===== src/rtl/lsq_pkg.sv =====
// Shared LSU store-queue types, default sizing and wrap-aware pointer age compare.
// Pure definitions: no latency, no backpressure.
package lsq_pkg;

  localparam int SQ_DEPTH  = 8;
  localparam int SQ_ADDR_W = 64;
  localparam int SQ_DATA_W = 64;
  localparam int SQ_IDX_W  = $clog2(SQ_DEPTH);

  typedef logic [SQ_IDX_W-1:0] sq_idx_t;
  typedef logic [SQ_IDX_W:0]   sq_ptr_t;

  // True when pointer a sits strictly before pointer b, both measured from head
  // in a ptr_w-bit wrap space (head <= a, b <= head + 2^(ptr_w-1)).
  function automatic logic ptr_older(input logic [31:0] a,
                                     input logic [31:0] b,
                                     input logic [31:0] head,
                                     input int unsigned ptr_w);
    logic [31:0] mask;
    mask = (32'h1 << ptr_w) - 32'h1;
    return ((a - head) & mask) < ((b - head) & mask);
  endfunction

endpackage


===== src/rtl/sq_fwd_sel.sv =====
// Youngest-older-store picker: scans entries from head upward, last eligible one wins.
// Combinational, zero latency; no backpressure.
module sq_fwd_sel #(
  parameter int DEPTH = 8,
  parameter int IDX_W = $clog2(DEPTH)
) (
  input  logic [DEPTH-1:0] older,
  input  logic [DEPTH-1:0] match,
  input  logic [IDX_W-1:0] head_idx,
  output logic             sel_vld,
  output logic [IDX_W-1:0] sel_idx
);

  logic [IDX_W-1:0] cand;

  always_comb begin
    sel_vld = 1'b0;
    sel_idx = head_idx;
    cand    = head_idx;
    for (int k = 0; k < DEPTH; k++) begin
      cand = head_idx + IDX_W'(k);
      if (older[cand] && match[cand]) begin
        sel_vld = 1'b1;
        sel_idx = cand;
      end
    end
  end

endmodule


===== src/rtl/sq_fwd_param.sv =====
// Store queue with byte-enable aware store-to-load forwarding and in-order D-cache drain.
// Load queries combinational; pointers/drain registered; drain stalls on dc_st_rdy_i, dispatch into a full queue is dropped.
module sq_fwd_param import lsq_pkg::*; #(
  parameter int    DEPTH  = SQ_DEPTH,
  parameter int    ADDR_W = SQ_ADDR_W,
  parameter int    DATA_W = SQ_DATA_W,
  localparam int   IDX_W  = $clog2(DEPTH),
  localparam int   BE_W   = DATA_W / 8
) (
  input  logic              clk,
  input  logic              rst,
  input  logic              dp_en_i,
  output logic [IDX_W:0]    dp_ptr_o,
  output logic              full_o,
  output logic              empty_o,
  output logic [IDX_W:0]    count_o,
  input  logic              ex_st_vld_i,
  input  logic [IDX_W-1:0]  ex_st_idx_i,
  input  logic [ADDR_W-1:0] ex_st_addr_i,
  input  logic [DATA_W-1:0] ex_st_data_i,
  input  logic [BE_W-1:0]   ex_st_be_i,
  input  logic              rt_st_en_i,
  input  logic              ld_q_vld_i,
  input  logic [IDX_W:0]    ld_q_pos_i,
  input  logic [ADDR_W-1:0] ld_q_addr_i,
  input  logic [BE_W-1:0]   ld_q_be_i,
  output logic              ld_q_rdy_o,
  output logic              ld_fwd_hit_o,
  output logic              ld_fwd_conflict_o,
  output logic [DATA_W-1:0] ld_fwd_data_o,
  output logic              dc_st_vld_o,
  output logic [ADDR_W-1:0] dc_st_addr_o,
  output logic [DATA_W-1:0] dc_st_data_o,
  output logic [BE_W-1:0]   dc_st_be_o,
  input  logic              dc_st_rdy_i,
  input  logic              br_recover_i,
  input  logic [IDX_W:0]    br_tail_i
);

  localparam int          OFF_W = $clog2(BE_W);
  localparam int unsigned PTR_W = IDX_W + 1;

  typedef logic [IDX_W:0]   ptr_t;
  typedef logic [IDX_W-1:0] idx_t;

  typedef struct packed {
    logic [ADDR_W-1:0] addr;
    logic [DATA_W-1:0] data;
    logic [BE_W-1:0]   be;
  } ent_t;

  ptr_t             head, cmt, tail;
  idx_t             head_idx, tail_idx;
  logic [DEPTH-1:0] addr_vld;
  ent_t             ent [DEPTH];
  logic             full, dc_fire;

  assign head_idx = head[IDX_W-1:0];
  assign tail_idx = tail[IDX_W-1:0];
  assign full     = (head[IDX_W] != tail[IDX_W]) && (head_idx == tail_idx);

  assign dp_ptr_o    = tail;
  assign full_o      = full;
  assign empty_o     = (head == tail);
  assign count_o     = tail - head;
  assign dc_st_vld_o = (head != cmt);
  assign dc_fire     = dc_st_vld_o && dc_st_rdy_i;

  assign dc_st_addr_o = ent[head_idx].addr;
  assign dc_st_data_o = ent[head_idx].data;
  assign dc_st_be_o   = ent[head_idx].be;

  // Drain clears addr_vld last so a freed slot never looks resolved to a later load.
  always_ff @(posedge clk) begin
    if (rst) begin
      head     <= '0;
      cmt      <= '0;
      tail     <= '0;
      addr_vld <= '0;
    end else begin
      if (br_recover_i) begin
        tail <= br_tail_i;
      end else if (dp_en_i && !full) begin
        tail               <= tail + ptr_t'(1);
        addr_vld[tail_idx] <= 1'b0;
      end
      if (ex_st_vld_i) addr_vld[ex_st_idx_i] <= 1'b1;
      if (rt_st_en_i)  cmt <= cmt + ptr_t'(1);
      if (dc_fire) begin
        head               <= head + ptr_t'(1);
        addr_vld[head_idx] <= 1'b0;
      end
    end
  end

  always_ff @(posedge clk) begin
    if (ex_st_vld_i) begin
      ent[ex_st_idx_i] <= '{addr: ex_st_addr_i, data: ex_st_data_i, be: ex_st_be_i};
    end
  end

  always_ff @(posedge clk) begin
    if (!rst) begin
      assert (!(rt_st_en_i && (cmt == tail)));
      assert (!(br_recover_i && ptr_older(32'(br_tail_i), 32'(cmt), 32'(head), PTR_W)));
    end
  end

  logic [DEPTH-1:0] older, match;
  idx_t             off;

  always_comb begin
    older = '0;
    match = '0;
    off   = '0;
    for (int i = 0; i < DEPTH; i++) begin
      off      = idx_t'(i) - head_idx;
      older[i] = ptr_older(32'(head) + 32'(off), 32'(ld_q_pos_i), 32'(head), PTR_W);
      match[i] = addr_vld[i]
               && (ent[i].addr[ADDR_W-1:OFF_W] == ld_q_addr_i[ADDR_W-1:OFF_W])
               && (|(ent[i].be & ld_q_be_i));
    end
  end

  assign ld_q_rdy_o = ~|(older & ~addr_vld);

  logic sel_vld;
  idx_t sel_idx;

  sq_fwd_sel #(.DEPTH(DEPTH), .IDX_W(IDX_W)) u_sel (
    .older    (older),
    .match    (match),
    .head_idx (head_idx),
    .sel_vld  (sel_vld),
    .sel_idx  (sel_idx)
  );

  ent_t sel_ent;
  logic covers;

  assign sel_ent           = ent[sel_idx];
  assign covers            = ((sel_ent.be & ld_q_be_i) == ld_q_be_i);
  assign ld_fwd_hit_o      = ld_q_vld_i && sel_vld && covers;
  assign ld_fwd_conflict_o = ld_q_vld_i && sel_vld && !covers;
  assign ld_fwd_data_o     = ld_fwd_hit_o ? sel_ent.data : '0;

  // Byte offset within the data word plays no part in the word-granular match.
  if (OFF_W > 0) begin : g_off
    logic unused_ld_off;
    assign unused_ld_off = ^ld_q_addr_i[OFF_W-1:0];
  end

endmodule


===== config.mk =====
export PLATFORM = asap7
export DESIGN_NAME = sq_fwd_param
export DESIGN_NICKNAME = d
export VERILOG_FILES = /design/src/rtl/lsq_pkg.sv /design/src/rtl/sq_fwd_sel.sv /design/src/rtl/sq_fwd_param.sv
export SDC_FILE = /design/constraint.sdc
export NUM_CORES = 2
export LEC_CHECK = 0
export ABC_AREA = 1
export BUFFER_PORTS_ARGS = -buffer_cell BUFx4_ASAP7_75t_R
export CAP_MARGIN = 10
export CORE_MARGIN = 0.5
export CORE_UTILIZATION = 40
export CORNER = BC
export DETAILED_ROUTE_END_ITERATION = 10
export HOLD_SLACK_MARGIN = 12.0
export PLACE_DENSITY_LB_ADDON = 0.2
export SYNTH_ARGS = -nofsm -noshare
export SYNTH_HDL_FRONTEND = slang
export SYNTH_SLANG_ARGS = --single-unit

===== constraint.sdc =====
# times in ps, capacitances in fF
create_clock -name clk -period 1040 [get_ports clk]
set_input_delay 260 -clock clk [delete_from_list [all_inputs] [get_ports clk]]
set_output_delay 260 -clock clk [all_outputs]
set_load 5 [all_outputs]

* Yosys cells after proc, flatten, opt, wreduce, memory -nomap -nowiden
Memories as Yosys holds them, arrays and structs flattened. A register that Yosys moved wholly into a read port is not among the register bits.
Index checks and enable logic that the tools add are counted.
Widths: inputs -> output; s select.
** Cells by class
- Order comparisons :: 21
- Equal/unequal tests :: 13
- Reductions and logical operators :: 46
- $add $sub $neg :: 36
- Muxes and demuxes :: 66
- Bitwise logic cells :: 16
** Operators by type and width (number)
- $eq 61x61->1 :: 8
- $and 8x8->8 :: 12
- $reduce_or 8->1 :: 9
- $mux 64 :: 1
- $bmux 1 s3 :: 16
- $mux 8 :: 6
- $lt 3x4->1 const B :: 10
- $sub 4x4->4 :: 10
- $logic_and 1x1->1 :: 33
- $add 4x3->4 :: 8
- $lt 4x4->1 :: 8
- $mux 1 :: 29
- $mux 3 :: 9
- $not 8->8 :: 3
- $add 3x3->3 const B :: 4
- $add 4x1->4 const B :: 3
- $sub 3x3->3 const A :: 4
- $demux 1 s3 :: 3
- $ge 3x1->1 const B :: 3
- $eq 8x8->1 :: 1
- $mux 4 :: 2
- $or 8x8->8 :: 1
- $add 3x2->3 const B :: 2
- $sub 1x3->3 const A :: 2
- 8 further kinds :: 11
** Word-level totals
- Register bits after elaboration :: 20
- Memories kept :: 1
- Bits of input ports :: 227
- Output and inout bits :: 214
- RAM bits :: 1088
- Word-level logic and storage cells :: 203
** Memory list
- ent :: words 8, width 136, rd ports 10, clocked after Yosys merged registers in 1, write ports 1, line sq_fwd_param.sv:55 : ent_t ent [DEPTH];

* Longest topological paths before layout
An unclocked memory read counts as a cell.
- Depth after elaboration :: 19
- Mapped depth :: 34
- Depth with buffers taken out :: 29

* Cells and area by module
A second synthesis with hierarchy kept.
** Second synthesis, totals
- Cell total of the unflattened synthesis :: 8037
- Area total of the unflattened synthesis :: 964.467 um^2
** By module, submodules not included
- sq_fwd_param :: times used 1, area each 952.220 um^2, cells each 7916, seq. area each 323.968 um^2
- sq_fwd_sel :: times used 1, area each 12.247 um^2, cells each 121, seq. area each 0.000 um^2

* Worst setup path after synthesis
Ideal clock, no wire load.
- Kind :: input port to output port
- Start point :: input port ld_q_pos_i[1]
- End point :: output port ld_fwd_data_o[14]
- Stages :: 32
- Data required time :: 780.0 ps
- Path buffers :: 5
- Data arrival time :: 766.0 ps
- Path slack :: 14.0 ps
- Cell sequence :: XOR2x2 > NAND2x1 > OA21x2 > INVx1 > FAx1 > BUFx2 > AO21x1 > BUFx2 > NOR2x1 > NOR2x1 > NAND2x1 > NAND2x1 > NAND2x1 > INVx1 > OA21x2 > AOI21x1 > INVx1 > OAI21x1 > NAND2x2 > NAND2x2 > BUFx6f > NOR2x1 > AOI21x1 > NAND2x1 > NAND2x1 > NAND2x1 > NAND2x1 > NOR2x1 > NAND2x2 > BUFx12f > BUFx12f > NOR3x2
** On the way
- Cells in the longest elaborated chain, start to end :: 17
- Elaborated cells between the ends (all ways) :: 54
- Classes of those cells :: add/sub (1); order compare (8); eq/ne (1); mux (32); bitwise (1); reduce/logical (10); memory (1)
** RTL lines
- from (decl) :: line sq_fwd_param.sv:24 : input logic [IDX_W:0] ld_q_pos_i,
- $sub 4x4->4 (*) :: line lsq_pkg.sv:21 : return ((a - head) & mask) < ((b - head) & mask);
- $lt 4x4->1 :: line lsq_pkg.sv:21
- $bmux 1 s3 :: line sq_fwd_sel.sv:22 : if (older[cand] && match[cand]) begin
- $mux 1 (implied by the code) :: line sq_fwd_sel.sv:22
- $logic_and 1x1->1 :: line sq_fwd_sel.sv:22
- $mux 3 (7 in series) :: line sq_fwd_sel.sv:22
- $mem_v2 8x136
- $and 8x8->8 :: line sq_fwd_param.sv:142 : assign covers = ((sel_ent.be & ld_q_be_i) == ld_q_be_i);
- $eq 8x8->1 :: line sq_fwd_param.sv:142
- $logic_and 1x1->1 :: line sq_fwd_param.sv:143 : assign ld_fwd_hit_o = ld_q_vld_i && sel_vld && covers;
- $mux 64 (*) :: line sq_fwd_param.sv:145 : assign ld_fwd_data_o = ld_fwd_hit_o ? sel_ent.data : '0;
- to (decl) :: line sq_fwd_param.sv:30 : output logic [DATA_W-1:0] ld_fwd_data_o,
Mark *: on every way between the ends. The rest lies on a longest branch, timed or not. The select of a mux whose other input is x is not followed.

* Worst setup path after layout
- Start point :: input port ld_q_pos_i[1]
- End point :: output port ld_fwd_data_o[2]
Same word-level chain as after synthesis.

==> flow_summary.json <==
{
  "hold_depth": 2,
  "r2r_slack_ps": 782,
  "ant_nets": 0,
  "postSynthCellCount": 9634,
  "io_pins": 441,
  "placementRows": 196,
  "multiInputGateArea_um2": 719.8,
  "crit_slowest_cell": "FAx1",
  "cts_max_path_buffers": 3,
  "synth_area_um2": 1131,
  "reg2reg_depth": 10,
  "r2r_start": "head[0]$_SDFFE_PP0P_",
  "top_usage_layer": "M2",
  "finalWorstSetupSlack_ps": -55.42,
  "syn_area_per_cell_um2": 0.1174,
  "m2_usage_pct": 36.96,
  "final_common_cell": "AO21x1",
  "wire_per_inst_um": 3.904,
  "synth_seq_area_share_pct": 28.65,
  "regArea_um2": 324.1,
  "cts_tree": "built",
  "fillers": 14310,
  "numCtsBuffers": 67,
  "grt_max_degree": 113,
  "p_per_area_nw_per_um2": 7915,
  "root_buffer": "BUFx16f",
  "drive_above_1_share_pct": 28.47,
  "cp_common_cell": "NAND2x1",
  "power.leakage_nw": 796.7,
  "max-vdd-ir-drop_mv": 4.076,
  "ys_seq_elements": 1111,
  "num-nets-final": 10190,
  "hold_end": "ent[2][73]$_DFFE_PP_",
  "grt_use_m4_pct": 8.084,
  "drt_wl_total_mm": 41.37,
  "track_usage_pct": 16.13,
  "viasPerCell": 8.731,
  "cap_viol_max_count": 0,
  "yosys_warnings": 1,
  "arrival_ps": 835,
  "synth_ff_type": "DFFHQNx1",
  "worstMarginPinSlew_ps": 355.4,
  "worstPathRequired_ps": 780,
  "grt_use_m3_pct": 30.30,
  "synth.distinct_cells": 39,
  "gp_congestion": 0.7123,
  "grt_pass1_vias": 77010,
  "fin_crit_sh_pct": 105.3,
  "most-common-layout-cells": "2101 x AO21x1, 1470 x NAND2x1, 1107 x DFFHQNx1, 985 x NOR2x1, 739 x OA21x2",
  "fmax_ghz": 0.9129,
  "max_stage_delay_ps": 35,
  "r2r_end": "addr_vld[1]$_SDFF_PP0_",
  "drv_slew": 20,
  "period_minus_slack_ps": 1095,
  "crit_buf_inv": 12,
  "die_area_um2": 2934,
  "holdCritPathClass": "flip-flop to flip-flop",
  "status": "finished with violations",
  "start_util_pct": 40.25,
  "drc": 0,
  "die_y_um": 54.17,
  "core_um2": 2809,
  "area_growth_pct": 9.855,
  "hp-start": "ent[2][73]$_DFFE_PP_",
  "antenna_cells": 0,
  "clock_skew_ps": 6.173,
  "clk_latency_ps": 83,
  "critPathTopFamily": "buffers and inverters",
  "crit_fanout": 58,
  "rsz0062_at_grt": "true",
  "critPathCaptureType": "output port",
  "cts_num_sinks": 1111,
  "crit_path_start": "ld_q_pos_i[1]",
  "ctsHoldBuffers": 0,
  "drt_first_pass_iters": 6,
  "drt_iter0_markers": 1960,
  "relSlewSlack_pct": -11.07,
  "place_inst": 10440,
  "finalNonFillerCells": 10600,
  "die_w_um": 54.17,
  "syn-num-nets": 9864,
  "place_hpwl_mm": 29.84,
  "hold_viol_final": 0,
  "start_kind": "primary input",
  "h-tree-depth": 3,
  "ys_async_sr_fraction_pct": 0,
  "dr_total_vias": 92530,
  "crit_type": "primary input to output port",
  "io_buffers": 437,
  "grt_pass1_wl_mm": 55.63,
  "place_ws_ps": -58.34,
  "setup_viol": 66,
  "grt_overflow": 0,
  "violations": "slew limit, setup timing",
  "clk_pin_slew_worst_paths_ps": 16
}
-- registers in the layout, summed over array words and instances, names as in the netlist, named ones only --
register  cells
cmt           4
addr_vld      8
dp_ptr_o      4
ent        1088
head          4
-- power by group --
group | leakage [nW] | internal [mW] | switching [mW]
sequential | 166 | 2.12 | 0.452
combinational | 592 | 2.66 | 2.87
clock | 39.0 | 1.04 | 0.680
total | 797 | 5.82 | 4.01
-- logic make-up after synthesis --
| group | Yosys count | share of synthesized area (%) |
|---|---|---|
| adder cells (fa/ha/maj) | 3 | 0.05416 |
| AND/OR/NAND/NOR | 3064 | 25.83 |
| buffers and inverters | 1450 | 7.857 |
| flip-flops | 1111 | 28.65 |
| AO/OA/AOI/OAI | 3503 | 30.47 |
| XOR/XNOR | 503 | 7.135 |
-- worst min-delay path: cells and delay by family (launching register included) --
family | cells | cell delay [ps]
AO/OA/AOI/OAI | 1 | 12
flip-flops | 1 | 39
AND/OR/NAND/NOR | 1 | 7
-- cell type report --
cell class / instances / area share, %
repair buffers: 1067 / 9.081
inverters: 635 / 2.269
clock buffers: 104 / 2.889
flip-flops and latches: 1111 / 26.09
multi-input cells: 7073 / 57.95
clock inverters: 18 / 0.3369
well taps: 590 / 1.385
-- synthesized netlist by cell type (127+ instances only) --
master / number / area share, %
AND3x1: 209 / 1.6
AO21x1: 2102 / 16
AOI21x1: 128 / 1.3
AOI22x1: 132 / 1.7
BUFx2: 794 / 5.1
DFFHQNx1: 1111 / 29
INVx1: 630 / 2.4
NAND2x1: 1479 / 11
NOR2x1: 988 / 7.6
OA211x2: 131 / 1.4
OA21x2: 739 / 6.7
OAI21x1: 127 / 1.3
XOR2x2: 408 / 5.8
-- worst max path at each step --
stage	slack (ps)	cells after the start	end
6_report	-55	33	ld_fwd_data_o[2]
3_3_place_gp	-61	33	ld_fwd_data_o[9]
2_1_floorplan	14	32	ld_fwd_data_o[14]
3_5_place_dp	-58	33	ld_fwd_data_o[1]
4_1_cts	-40	36	ld_fwd_data_o[42]
5_1_grt	-71	36	ld_fwd_data_o[58]
-- routing by layer --
layer,wire length [um],vias to the layer above
M2,15120,51800
M3,18420,7357
M6,50,6
M4,6225,833
M7,15,-
M1,-,32490
M5,1549,39
-- timing repair --
action | 4_1_cts | 5_1_grt
resized for setup | 140 | 38
setup endpoints to repair | 66 | 66
cloned | 2 | 1
pin swaps | 10 | 13
setup buffers | 21 | 6
-- per-stage QoR --
step	total power [mW]	utilization, %	TNS, ps	hold WS, ps	instance area, um2
finish	9.831	44.22	-2820	45.57	1242
detailed placement	7.928	42.41	-3127	44.67	1191
CTS	9.723	44.09	-2031	45.39	1239
global placement	7.914	42.41	-3349	44.83	1191
floorplan	6.796	-	0	43.86	1131
global route	10.04	44.22	-4129	46.57	1242
No activity file was read; power rests on OpenSTA's default activity.
